$ cat src/rtl/ahb_burst_master.sv
// ahb_burst_master: command-driven AHB-Lite master issuing SINGLE, INCR and fixed INCR/WRAP bursts
module ahb_burst_master #(
  parameter int ADDR_W = 32,
  parameter int DATA_W = 32
) (
  input  logic              Hclk,
  input  logic              Hresetn,
  input  logic              cmd_valid,
  output logic              cmd_ready,
  input  logic              cmd_write,
  input  logic [ADDR_W-1:0] cmd_addr,
  input  logic [2:0]        cmd_burst,
  input  logic [2:0]        cmd_size,
  input  logic [4:0]        cmd_len,
  input  logic [DATA_W-1:0] wdata,
  output logic              wdata_req,
  output logic [DATA_W-1:0] rdata,
  output logic              rdata_valid,
  output logic              done,
  output logic              err,
  input  logic              Hreadyout,
  input  logic [1:0]        Hresp,
  input  logic [DATA_W-1:0] Hrdata,
  output logic [1:0]        Htrans,
  output logic [ADDR_W-1:0] Haddr,
  output logic              Hwrite,
  output logic [2:0]        Hburst,
  output logic [2:0]        Hsize,
  output logic [DATA_W-1:0] Hwdata,
  output logic              Hreadyin
);
  typedef enum logic [1:0] {S_IDLE, S_ADDR, S_LAST, S_ERR2} state_t;
  localparam logic [1:0] TR_IDLE = 2'b00, TR_NONSEQ = 2'b10, TR_SEQ = 2'b11;
  state_t state, state_n;
  logic [4:0] cnt, total, beats_c, len_c;
  logic [2:0] size_c;
  logic dp, accept, addr_done, data_phase, abort, is_wrap;
  logic [ADDR_W-1:0] inc, mask, next_addr;
  assign cmd_ready  = state == S_IDLE;
  assign accept     = cmd_valid & cmd_ready;
  assign addr_done  = state == S_ADDR & Hreadyout;
  assign data_phase = (state == S_ADDR & dp) | state == S_LAST;
  assign abort      = data_phase & ~Hreadyout & Hresp == 2'b01;
  assign wdata_req  = Hwrite & addr_done;
  assign Hreadyin   = Hreadyout;
  assign size_c     = cmd_size > 3'd2 ? 3'd2 : cmd_size;
  assign len_c      = cmd_len == 5'd0 ? 5'd1 : cmd_len > 5'd16 ? 5'd16 : cmd_len;
  assign beats_c    = cmd_burst == 3'd0 ? 5'd1 : cmd_burst == 3'd1 ? len_c : 5'd4 << (cmd_burst[2:1] - 2'd1);
  assign is_wrap    = Hburst != 3'd0 & ~Hburst[0];
  assign inc        = ADDR_W'(1) << Hsize;
  // wrap window is beats*inc bytes, aligned to its own size
  assign mask       = (ADDR_W'(total) << Hsize) - ADDR_W'(1);
  assign next_addr  = is_wrap ? (Haddr & ~mask) | ((Haddr + inc) & mask) : Haddr + inc;
  // State register
  always_ff @(posedge Hclk or negedge Hresetn)
    if (!Hresetn) state <= S_IDLE;
    else state <= state_n;
  // Next state: accept, last address beat, error abort, final data phase / error second cycle
  always_comb begin
    state_n = accept ? S_ADDR :
              addr_done & cnt == 5'd1 ? S_LAST :
              abort ? S_ERR2 :
              (state == S_LAST | state == S_ERR2) & Hreadyout ? S_IDLE : state;
  end
  // Bus outputs, beat counting, data capture and completion pulses
  always_ff @(posedge Hclk or negedge Hresetn)
    if (!Hresetn) begin
      Htrans      <= TR_IDLE;
      Haddr       <= '0;
      Hwrite      <= 1'b0;
      Hburst      <= 3'd0;
      Hsize       <= 3'd0;
      Hwdata      <= '0;
      rdata       <= '0;
      rdata_valid <= 1'b0;
      done        <= 1'b0;
      err         <= 1'b0;
      cnt         <= 5'd0;
      total       <= 5'd0;
      dp          <= 1'b0;
    end else begin
      rdata_valid <= 1'b0;
      done        <= 1'b0;
      err         <= 1'b0;
      if (accept) begin
        Htrans <= TR_NONSEQ;
        Haddr  <= cmd_addr;
        Hwrite <= cmd_write;
        Hburst <= cmd_burst;
        Hsize  <= size_c;
        cnt    <= beats_c;
        total  <= beats_c;
        dp     <= 1'b0;
      end else if (abort) begin
        Htrans <= TR_IDLE;
      end else if (Hreadyout) begin
        if (data_phase & ~Hwrite & Hresp == 2'b00) begin
          rdata       <= Hrdata;
          rdata_valid <= 1'b1;
        end
        if (state == S_ADDR) begin
          cnt    <= cnt - 5'd1;
          dp     <= 1'b1;
          Haddr  <= cnt == 5'd1 ? Haddr : next_addr;
          Htrans <= cnt == 5'd1 ? TR_IDLE : ~is_wrap & next_addr[9:0] == 10'd0 ? TR_NONSEQ : TR_SEQ;
          if (Hwrite) Hwdata <= wdata;
        end
        if (state == S_LAST | state == S_ERR2) begin
          done <= 1'b1;
          err  <= state == S_ERR2;
          dp   <= 1'b0;
        end
      end
    end
endmodule

$ cat config.mk
export PLATFORM = asap7
export DESIGN_NAME = ahb_burst_master
export DESIGN_NICKNAME = d
export VERILOG_FILES = /design/src/rtl/ahb_burst_master.sv
export SDC_FILE = /design/constraint.sdc
export NUM_CORES = 1
export LEC_CHECK = 0
export ABC_AREA = 1
export BUFFER_PORTS_ARGS = -buffer_cell BUFx2_ASAP7_75t_R
export CORE_ASPECT_RATIO = 0.9
export CORE_UTILIZATION = 49
export CORNER = WC
export CTS_CLUSTER_SIZE = 24
export DETAILED_ROUTE_END_ITERATION = 12
export GPL_TIMING_DRIVEN = 0
export PLACE_DENSITY = 0.86
export SLEW_MARGIN = 40
export SYNTH_ARGS = -nofsm -noshare
export SYNTH_HDL_FRONTEND = slang
export SYNTH_SLANG_ARGS = --single-unit
$ cat constraint.sdc
# times in ps, capacitances in fF
create_clock -name Hclk -period 550 [get_ports Hclk]
set_input_delay 110 -clock Hclk [delete_from_list [all_inputs] [get_ports Hclk]]
set_output_delay 110 -clock Hclk [all_outputs]
set_load 5 [all_outputs]
Yosys cells after proc, flatten, opt, wreduce, memory -nomap -nowiden --
Cells that the tools add are included.
Storage, ports and cells: bits in registers 121, logic and storage cells 115
Cells by class: $add $sub $neg 4, order comparisons 2, eq/ne operators 8, shifts and indexed selects 3, muxes and demuxes 42, bitwise operators 24, reductions and logical operators 18
Operator list (number):
- 2-to-1 mux 32 bit | 6
- AND 32 bit | 2
- 2-to-1 mux 5 bit | 8
- adder 32 bit | 1
- NOT 32 bit | 1
- OR 32 bit | 1
- << shifter 1 x 3 -> 32 bit (first input constant) | 1
- << shifter 5 x 3 -> 32 bit | 1
- subtractor 32 x 1 -> 32 bit (second input constant) | 1
- 2-to-1 mux 1 bit | 18
- 2-to-1 mux 2 bit | 9
- AND 1 bit | 12
- nonzero test 3 bit | 4
- logical NOT 10 bit | 1
- AND reduction 4 bit | 2
- NOT 1 bit | 6
- AND reduction 3 bit | 2
- == test 5 x 1 -> 1 bit (second input constant) | 1
- > comparator 5 bit (second input constant) | 1
- logical NOT 5 bit | 1
- AND reduction 5 bit | 1
- << shifter 3 x 2 -> 5 bit (first input constant) | 1
- subtractor 5 x 1 -> 5 bit (second input constant) | 1
- == test 2 x 1 -> 1 bit (second input constant) | 2
- 12 further kinds | 17

Logic depth before layout (Yosys ltp) --
Gate-level depths: netlist of run 1.
depth after elaboration 14, mapped depth 15, gate-level depth less buffers 13

Worst setup path after synthesis of run 1 --
No wires, ideal clock.
path kind flip-flop to flip-flop, from register Hsize[1], to register Haddr[26], setup time 34.8 ps, data arrival time 564.5 ps, required time 515.2 ps, slack -49.3 ps, cell stages (with the launch flop) 15, buffers on the path 2, period minus slack after synthesis 599.3 ps, cell sequence DFFASRHQNx1 BUFx6f INVx3 BUFx6f NOR2x1 INVx1 FAx1 NAND3x1 OAI21x1 AND3x4 NAND2x2 NOR2x2 AND3x1 XOR2x2 AO21x1
Between the ends: longest elaborated chain between the ends 11
RTL lines:
- start: declaration | line 28 | output logic [2:0] Hsize,
- start signal: assignment | line 90 | Hsize <= size_c;
- << shifter 5 x 3 -> 32 bit | line 52 | assign mask = (ADDR_W'(total) << Hsize) - ADDR_W'(1);
- subtractor 32 x 1 -> 32 bit | line 52
- NOT 32 bit | line 53 | assign next_addr = is_wrap ? (Haddr & ~mask) | ((Haddr + inc) & mask) : Haddr + inc;
- AND 32 bit | line 53
- OR 32 bit | line 53
- 2-to-1 mux 32 bit (*) | line 53
- 2-to-1 mux 32 bit (*) | line 104 | Haddr <= cnt == 5'd1 ? Haddr : next_addr;
- 2-to-1 mux 32 bit (*) | line 101 | if (state == S_ADDR) begin
- 2-to-1 mux 32 bit (*) | line 96 | end else if (Hreadyout) begin
- 2-to-1 mux 32 bit (*) | line 94 | end else if (abort) begin
- 2-to-1 mux 32 bit (*) | line 85 | if (accept) begin
- end signal: assignment | line 87 | Haddr <= cmd_addr;
- end signal: assignment | line 104
- end: declaration | line 25 | output logic [ADDR_W-1:0] Haddr,
Mark *: on every way between the ends. The rest lies on a longest branch, timed or not. The select of a mux whose other input is x is not followed. A chain may end at the register's enable or synchronous reset.

Worst setup path in the final report of run 1 --
from register Hsize[0], to register Haddr[29]
The elaborated chain is that of the path after synthesis.

==> results by group, run 1 <==
Outcome
  • Status: finished with violations
  • Violated checks: setup timing

Setup path
  • Worst reg2reg path startpoint: Hsize[0]$_DFFE_PN0P_
  • CP Launch Type: flip-flop
  • Slowest-stage cell, CP: DFFASRHQNx1
  • CP arrival: approximately 670 ps
  • Worst path required time: ~640 ps
  • CP Class: flip-flop to flip-flop
  • CP dominant cell by count: BUFx6f
  • R2R Setup Slk: -36 ps
  • CP top delay family: buffers and inverters
  • Cells along the critical path: BUFx6f, NAND2x2, BUFx6f, NOR2x2, INVx2, OAI21x1, NOR2x2, NAND2x2, OAI21x1, BUFx6f, BUFx2, AND2x4, INVx2, OR3x1, NAND2x1
  • Crit-path max FO: 7
  • CP Capture Type: flip-flop
  • Critical Path Source: Hsize[0]$_DFFE_PN0P_
  • Cell count of the worst reg-to-reg path: 15
  • Buffers & Inverters on Critical Path: 6
  • Worst path max stage delay: 93 ps
  • Reg-to-reg endpoint: Haddr[29]$_DFFE_PN0P_

Yosys
  • Synth area leaders: DFFASRHQNx1 (43%), AO21x1 (8.8%), INVx1 (6.2%)
  • Post-synth top flop: DFFASRHQNx1
  • Syn Inst Count: 812
  • Synth Warn #: 1
  • Post-synth top cells: INVx1 (152), DFFASRHQNx1 (120), AO21x1 (107)
  • Post-synth cell types: 41
  • Asr flop ratio synth: 100.0%
  • Sequential element share of the synthesized area: 42.76%
  • Top-area cell type share of the netlist area: a little over two fifths
  • Avg Cell Area, Syn: roughly 0.13 um2
  • Yosys reg bits: 120
  • Most common cell in the synthesized netlist: INVx1
  • Netlist Area Pre-Place: ~110 um2
  • Cell accounting for the most synthesized area: DFFASRHQNx1

Clock tree
  • Clock buffer depth: 2
  • Worst skew pair latency: 123 ps
  • Clock sinks: 120
  • Clock transition at path regs: 25 ps
  • Root buf cell: BUFx4
  • CTS tree: done
  • CTS Buf Count: 17
  • H-tree levels: 4

Detailed routing
  • Detail Route Antenna Nets: 0
  • Wire per inst: 1.983 um
  • Residual DRC count: 0
  • DRT Pass-1 Iters: 4
  • 1st-iter DRT viols: 183
  • Vias per cell: 6.570
  • DR vias: approximately 9000
  • WL final: 2659 um

Die
  • Rows: 51
  • Die area: 280.1 um2
  • Starting Density: 49.85%
  • DIE WIDTH: between 15 and 20 um
  • I/O Pins: 225
  • Die Y: 15.98 um
  • Core area: ~210 um2

Cells and area
  • Area grow syn2layout: 34.62%
  • Final Net Count: 1341
  • Share of cells above drive strength 1: 35.19%
  • Ant. Diodes: 0
  • Fillers: 1140

GRT
  • Largest net degree at the start of global routing: 35
  • First-pass GRT wire length: ~4100 um
  • Total track usage: 11.43%
  • Number of global-route vias before repair: 8313
  • Global route total overflow: 0

STA
  • FMAX: 1707 MHz
  • Final worst-path cycle share: 106.5%
  • Final WS setup: -35.97 ps
  • Tmin final: around 590 ps
  • Final Max Slew Viols: 0
  • RSZ-0062 raised after global routing: true
  • Worst Max-Slew Pin Slew: 121.3 ps
  • Slew HR: 62.09%
  • Worst Clk Skew: 9.040 ps
  • Final Hold Vio Count: 0
  • Setup Viol. Count Final: 24

Power and ir drop
  • Power Dens Cells: ~11000 nW/um2
  • Total power: around 1.6 mW
  • Worst IR Drop VDD: 4728 uV
  • Leakage: 1443 nW

Hold path
  • Path type of the worst min-delay path: input port to async pin

Placement
  • Buffers on Ports: 223
  • Final HPWL DP: 2059 um
  • Pre-CTS WS: -54.42 ps
  • Routability Congestion: 0.5858

Run
  • Max-cap violations: 0
==> per-layer routing <==
layer | GRT usage, % | part of all wire [%] | wire, um
M2 | 25.38 | 34 | 892
M7 | 0 | 0 | 0
M5 | 4.331 | 6.3 | 167
M6 | 0 | 0 | 0
M3 | 22.84 | 49 | 1301
M4 | 3.572 | 11 | 298
==> layout by cell type (no fill, tap or decap), types with 9 or more instances in the layout <==
master,synthesis,routed
BUFx10,0,17
XOR2x2,15,15
NOR2x1,75,71
OR3x1,13,13
DFFASRHQNx1,120,120
AND2x2,13,11
INVx2,3,12
TIEHIx1,1,120
OAI21x1,33,33
NAND2x2,5,11
AO32x1,15,15
NOR2x2,5,9
AOI21x1,29,29
NAND2x1,43,37
OA21x2,12,12
AND3x1,68,68
BUFx3,0,16
AO21x1,107,107
INVx1,152,143
BUFx2,36,286
==> state kept, by name (all words and copies together), names as in the netlist, 2 cells and up <==
signal and count:
state 2, total 5, Hwdata 32, rdata 32, Haddr 32, cnt 5
Hburst 3, Htrans 2, Hsize 2
==> cell type report <==
cell class,count,area [um2],area share [%]
Clock inverter,13,1.968,1.374
Timing Repair Buffer,276,21.55,15.05
Inverter,157,7.173,5.009
Multi-Input combinational cell,491,51.15,35.71
Sequential cell,120,45.49,31.76
Buffer,42,3.878,2.708
Clock buffer,19,3.747,2.616
Tie cell,121,5.293,3.695
Tap cell,102,2.974,2.077
==> logic make-up after synthesis <==
family	count (synthesis)	share of synthesized area [%]
AND/OR/NAND/NOR	258	23.32
AO/OA/AOI/OAI	216	21.13
buffers and inverters	199	10.09
flip-flops	120	42.76
XOR/XNOR	16	2.426
other	2	0.08223
adder cells (fa/ha/maj)	1	0.1919
==> power by group <==
group	internal (mW)	leakage [nW]	switching [mW]
Clock	0.123	100	0.0991
Combinational	0.399	1060	0.591
Sequential	0.338	279	0.0655
Total	0.859	1440	0.755
==> how the worst max path moves through the flow <==
| stage | cells after the start | to |
|---|---|---|
| floorplan | 13 | Haddr[26]$_DFFE_PN0P_ |
| global placement | 13 | Haddr[31]$_DFFE_PN0P_ |
| detailed placement | 13 | Haddr[31]$_DFFE_PN0P_ |
| CTS | 13 | Haddr[26]$_DFFE_PN0P_ |
| global route | 15 | Htrans[0]$_DFFE_PN0P_ |
| finish | 15 | Haddr[29]$_DFFE_PN0P_ |
==> through the flow <==
step	hold WS [ps]	area [um2]	util, %	TNS (ps)	std cells
CTS	11.69	141.5	66.33	-321.2	1329
global route	8.014	143.2	67.11	-952.3	1341
detailed placement	90.71	132.2	61.96	-777.2	1259
global placement	90.11	131.2	61.46	-669.6	1256
floorplan	81.75	111.9	-	-106.4	931
finish	12.21	143.2	67.11	-540.0	1341
==> timing repair <==
action | 4_1_cts | 5_1_grt
pin swaps | 21 | 33
gates resized for setup | 14 | 19
setup buffers | 35 | 12
hold buffers | 1 | 0
endpoints found under the setup margin | 24 | 27
endpoints found under the hold margin | 31 | 0
cloned | 2 | 0
Note: power is estimated with default switching activity, not from simulation.
==> run 2, diff against run 1 <==
CTS_CLUSTER_DIAMETER = 20   (was unset)
GPL_TIMING_DRIVEN = unset   (was 0)
PLACE_DENSITY = unset   (was 0.86)
PLACE_DENSITY_LB_ADDON = 0.05   (was unset)
==> run 2 against run 1 <==
The flow still finishes with violations (setup timing). Clock power down 3%. Largest power group unchanged. Sequential cell count is the same. Utilization fell by 0.89 points. Non-clock buffer count fell by 15. Worst setup slack improved by 19 ps. Sequential power barely moved. Largest cell class unchanged. Register-to-register slack gained 19 ps. Sequential share of layout area increased by 0.43 points. Die area unchanged. Maximum frequency is 3.3% higher.
==> results by group, run 2 (same netlist as run 1, synthesis figures left out) <==
Cells and area
  • Ant. Diodes: 0
  • Final Net Count: 1326
  • Largest regs: Haddr (32), Hwdata (32), rdata (32)
  • Design area: 141.3 um2
  • Final core occ: 66.22%
  • Share of cells above drive strength 1: 34.15%
  • Most frequent cells in the layout: BUFx2 (269), INVx1 (146), DFFASRHQNx1 (120), TIEHIx1 (120), AO21x1 (107)
  • Commonest non-fill, non-tap cell in the layout: BUFx2
  • Area grow syn2layout: 32.82%

Die
  • I/O Pins: 225
  • DIE WIDTH: ~18 um
  • Starting Density: 49.85%
  • Core area: roughly 210 um2
  • Rows: 51
  • Die Y: between 15 and 20 um
  • Die area: 280.1 um2

Power and ir drop
  • Worst IR Drop VDD: between 4000 and 5000 uV
  • Leakage: 1411 nW
  • Power Dens Cells: 11220 nW/um2

Detailed routing
  • Max layer used: M5
  • M3 wire length: 1162 um
  • DR WL M4: 337 um
  • Residual DRC count: 0
  • DR vias: 8782
  • Vias per cell: 6.623
  • DRT Pass-1 Iters: 4
  • M2 wire length: around 960 um
  • Detail Route Antenna Nets: 0
  • WL final: around 2600 um
  • 1st-iter DRT viols: 249
  • Wire per inst: 1.946 um

Outcome
  • Violated checks: setup timing
  • Status: finished with violations

Setup path
  • Worst path required time: 633 ps
  • Buffers & Inverters on Critical Path: 4
  • CP arrival: around 650 ps
  • CP dominant cell by count: OAI21x1
  • Crit-path max FO: 7
  • Slowest-stage cell, CP: DFFASRHQNx1
  • CP Capture Type: flip-flop
  • CP top delay family: compound AO/OA/AOI/OAI gates
  • Cells along the critical path: BUFx6f, BUFx12f, NAND2x2, OAI21x1, OAI21x1, NOR2x2, NAND2x2, OAI21x1, BUFx6f, AND3x1, BUFx3, AO21x1, AO21x1, AOI22x1
  • CP Class: flip-flop to flip-flop
  • CP Launch Type: flip-flop
  • Worst path max stage delay: 92 ps

STA
  • Worst Clk Skew: 9.220 ps
  • Setup Viol. Count Final: 10
  • Final Hold Vio Count: 0
  • Tmin final: 567.0 ps
  • Slew HR: 50.07%
  • FMAX: 1764 MHz
  • Final worst-path cycle share: 103.1%
  • Final Max Slew Viols: 0
  • Worst Max-Slew Pin Slew: 159.8 ps
  • RSZ-0062 raised after global routing: true
  • Final WS setup: -17.00 ps

Clock tree
  • Root buf cell: BUFx4
  • Clock transition at path regs: approximately 24 ps
  • Worst skew pair latency: 123 ps
  • H-tree levels: 4
  • CTS tree: done
  • CTS Buf Count: 17
  • Clock buffer depth: 2
  • Clock sinks: 120

Placement
  • Routability Congestion: 0.5700
  • Cell area after placement: 133.2 um2
  • Final HPWL DP: 2005 um
  • Buffers on Ports: 223

GRT
  • Global route total overflow: 0
  • First-pass GRT wire length: 4115 um
  • Number of global-route vias before repair: 8243
  • Largest net degree at the start of global routing: 35
  • Total track usage: 11.26%

Run
  • Max-cap violations: 0

Hold path
  • Path type of the worst min-delay path: input port to async pin
run 2: final timing paths:
check	startpoint	end	slack, ps	depth (start not counted)
worst max-delay path	Hsize[0]$_DFFE_PN0P_	Haddr[22]$_DFFE_PN0P_	-17	14
worst min-delay path	Hresetn	Haddr[19]$_DFFE_PN0P_	13	2
worst max register to register	Hsize[0]$_DFFE_PN0P_	Haddr[22]$_DFFE_PN0P_	-17	14
worst min register to register	Haddr[18]$_DFFE_PN0P_	Haddr[18]$_DFFE_PN0P_	93	1
max in group asynchronous	Hresetn	Hwdata[27]$_DFFE_PN0P_	318	5
min in group Hclk	Hrdata[2]	rdata[2]$_DFFE_PN0P_	16	2
run 2: final cells by class:
class / instances / area [um2]
tie cells: 121 / 5.293
clock buffers: 18 / 3.543
multi-input cells: 491 / 50.84
flip-flops and latches: 120 / 45.49
fillers: 1276 / 72.10
repair buffers: 303 / 24.17
inverters: 157 / 7.159
clock inverters: 14 / 1.837
well taps: 102 / 2.974
run 2: through the flow:
stage / total power, mW / setup TNS (ps) / instances / worst slack, ps / hold slack [ps]
floorplan: 1.125 / -106.4 / 931 / -20.27 / 81.75
finish: 1.586 / -112.9 / 1326 / -17.00 / 12.84
global placement: 1.329 / -118.2 / 1274 / -20.93 / 91.71
CTS: 1.582 / -57.12 / 1320 / -12.41 / 11.25
detailed placement: 1.333 / -186.0 / 1276 / -27.23 / 91.82
global route: 1.646 / -361.1 / 1326 / -33.45 / 7.266
run 2: what timing repair did:
action                                 CTS  global route
gates resized for setup                 20            10
setup buffers                            9             6
hold buffers                             1             0
endpoints found under the hold margin   22             0
pin swaps                               26            21
gates cloned                             2             0
setup endpoints to repair               23            25
run 2: metal layers:
metal  GRT usage (%)  vias up
M1                 -     3319
M5             3.177        0
M4             5.302      135
M6                 0        0
M7                 0        -
M3             20.72      598
M2             26.56     4730
run 2: power breakdown:
part	switching [mW]	leakage (nW)	internal (mW)	total, mW
clock	0.0983	97.1	0.117	0.216
sequential	0.0685	279	0.338	0.407
combinational	0.575	1030	0.388	0.963
total	0.741	1410	0.843	1.59
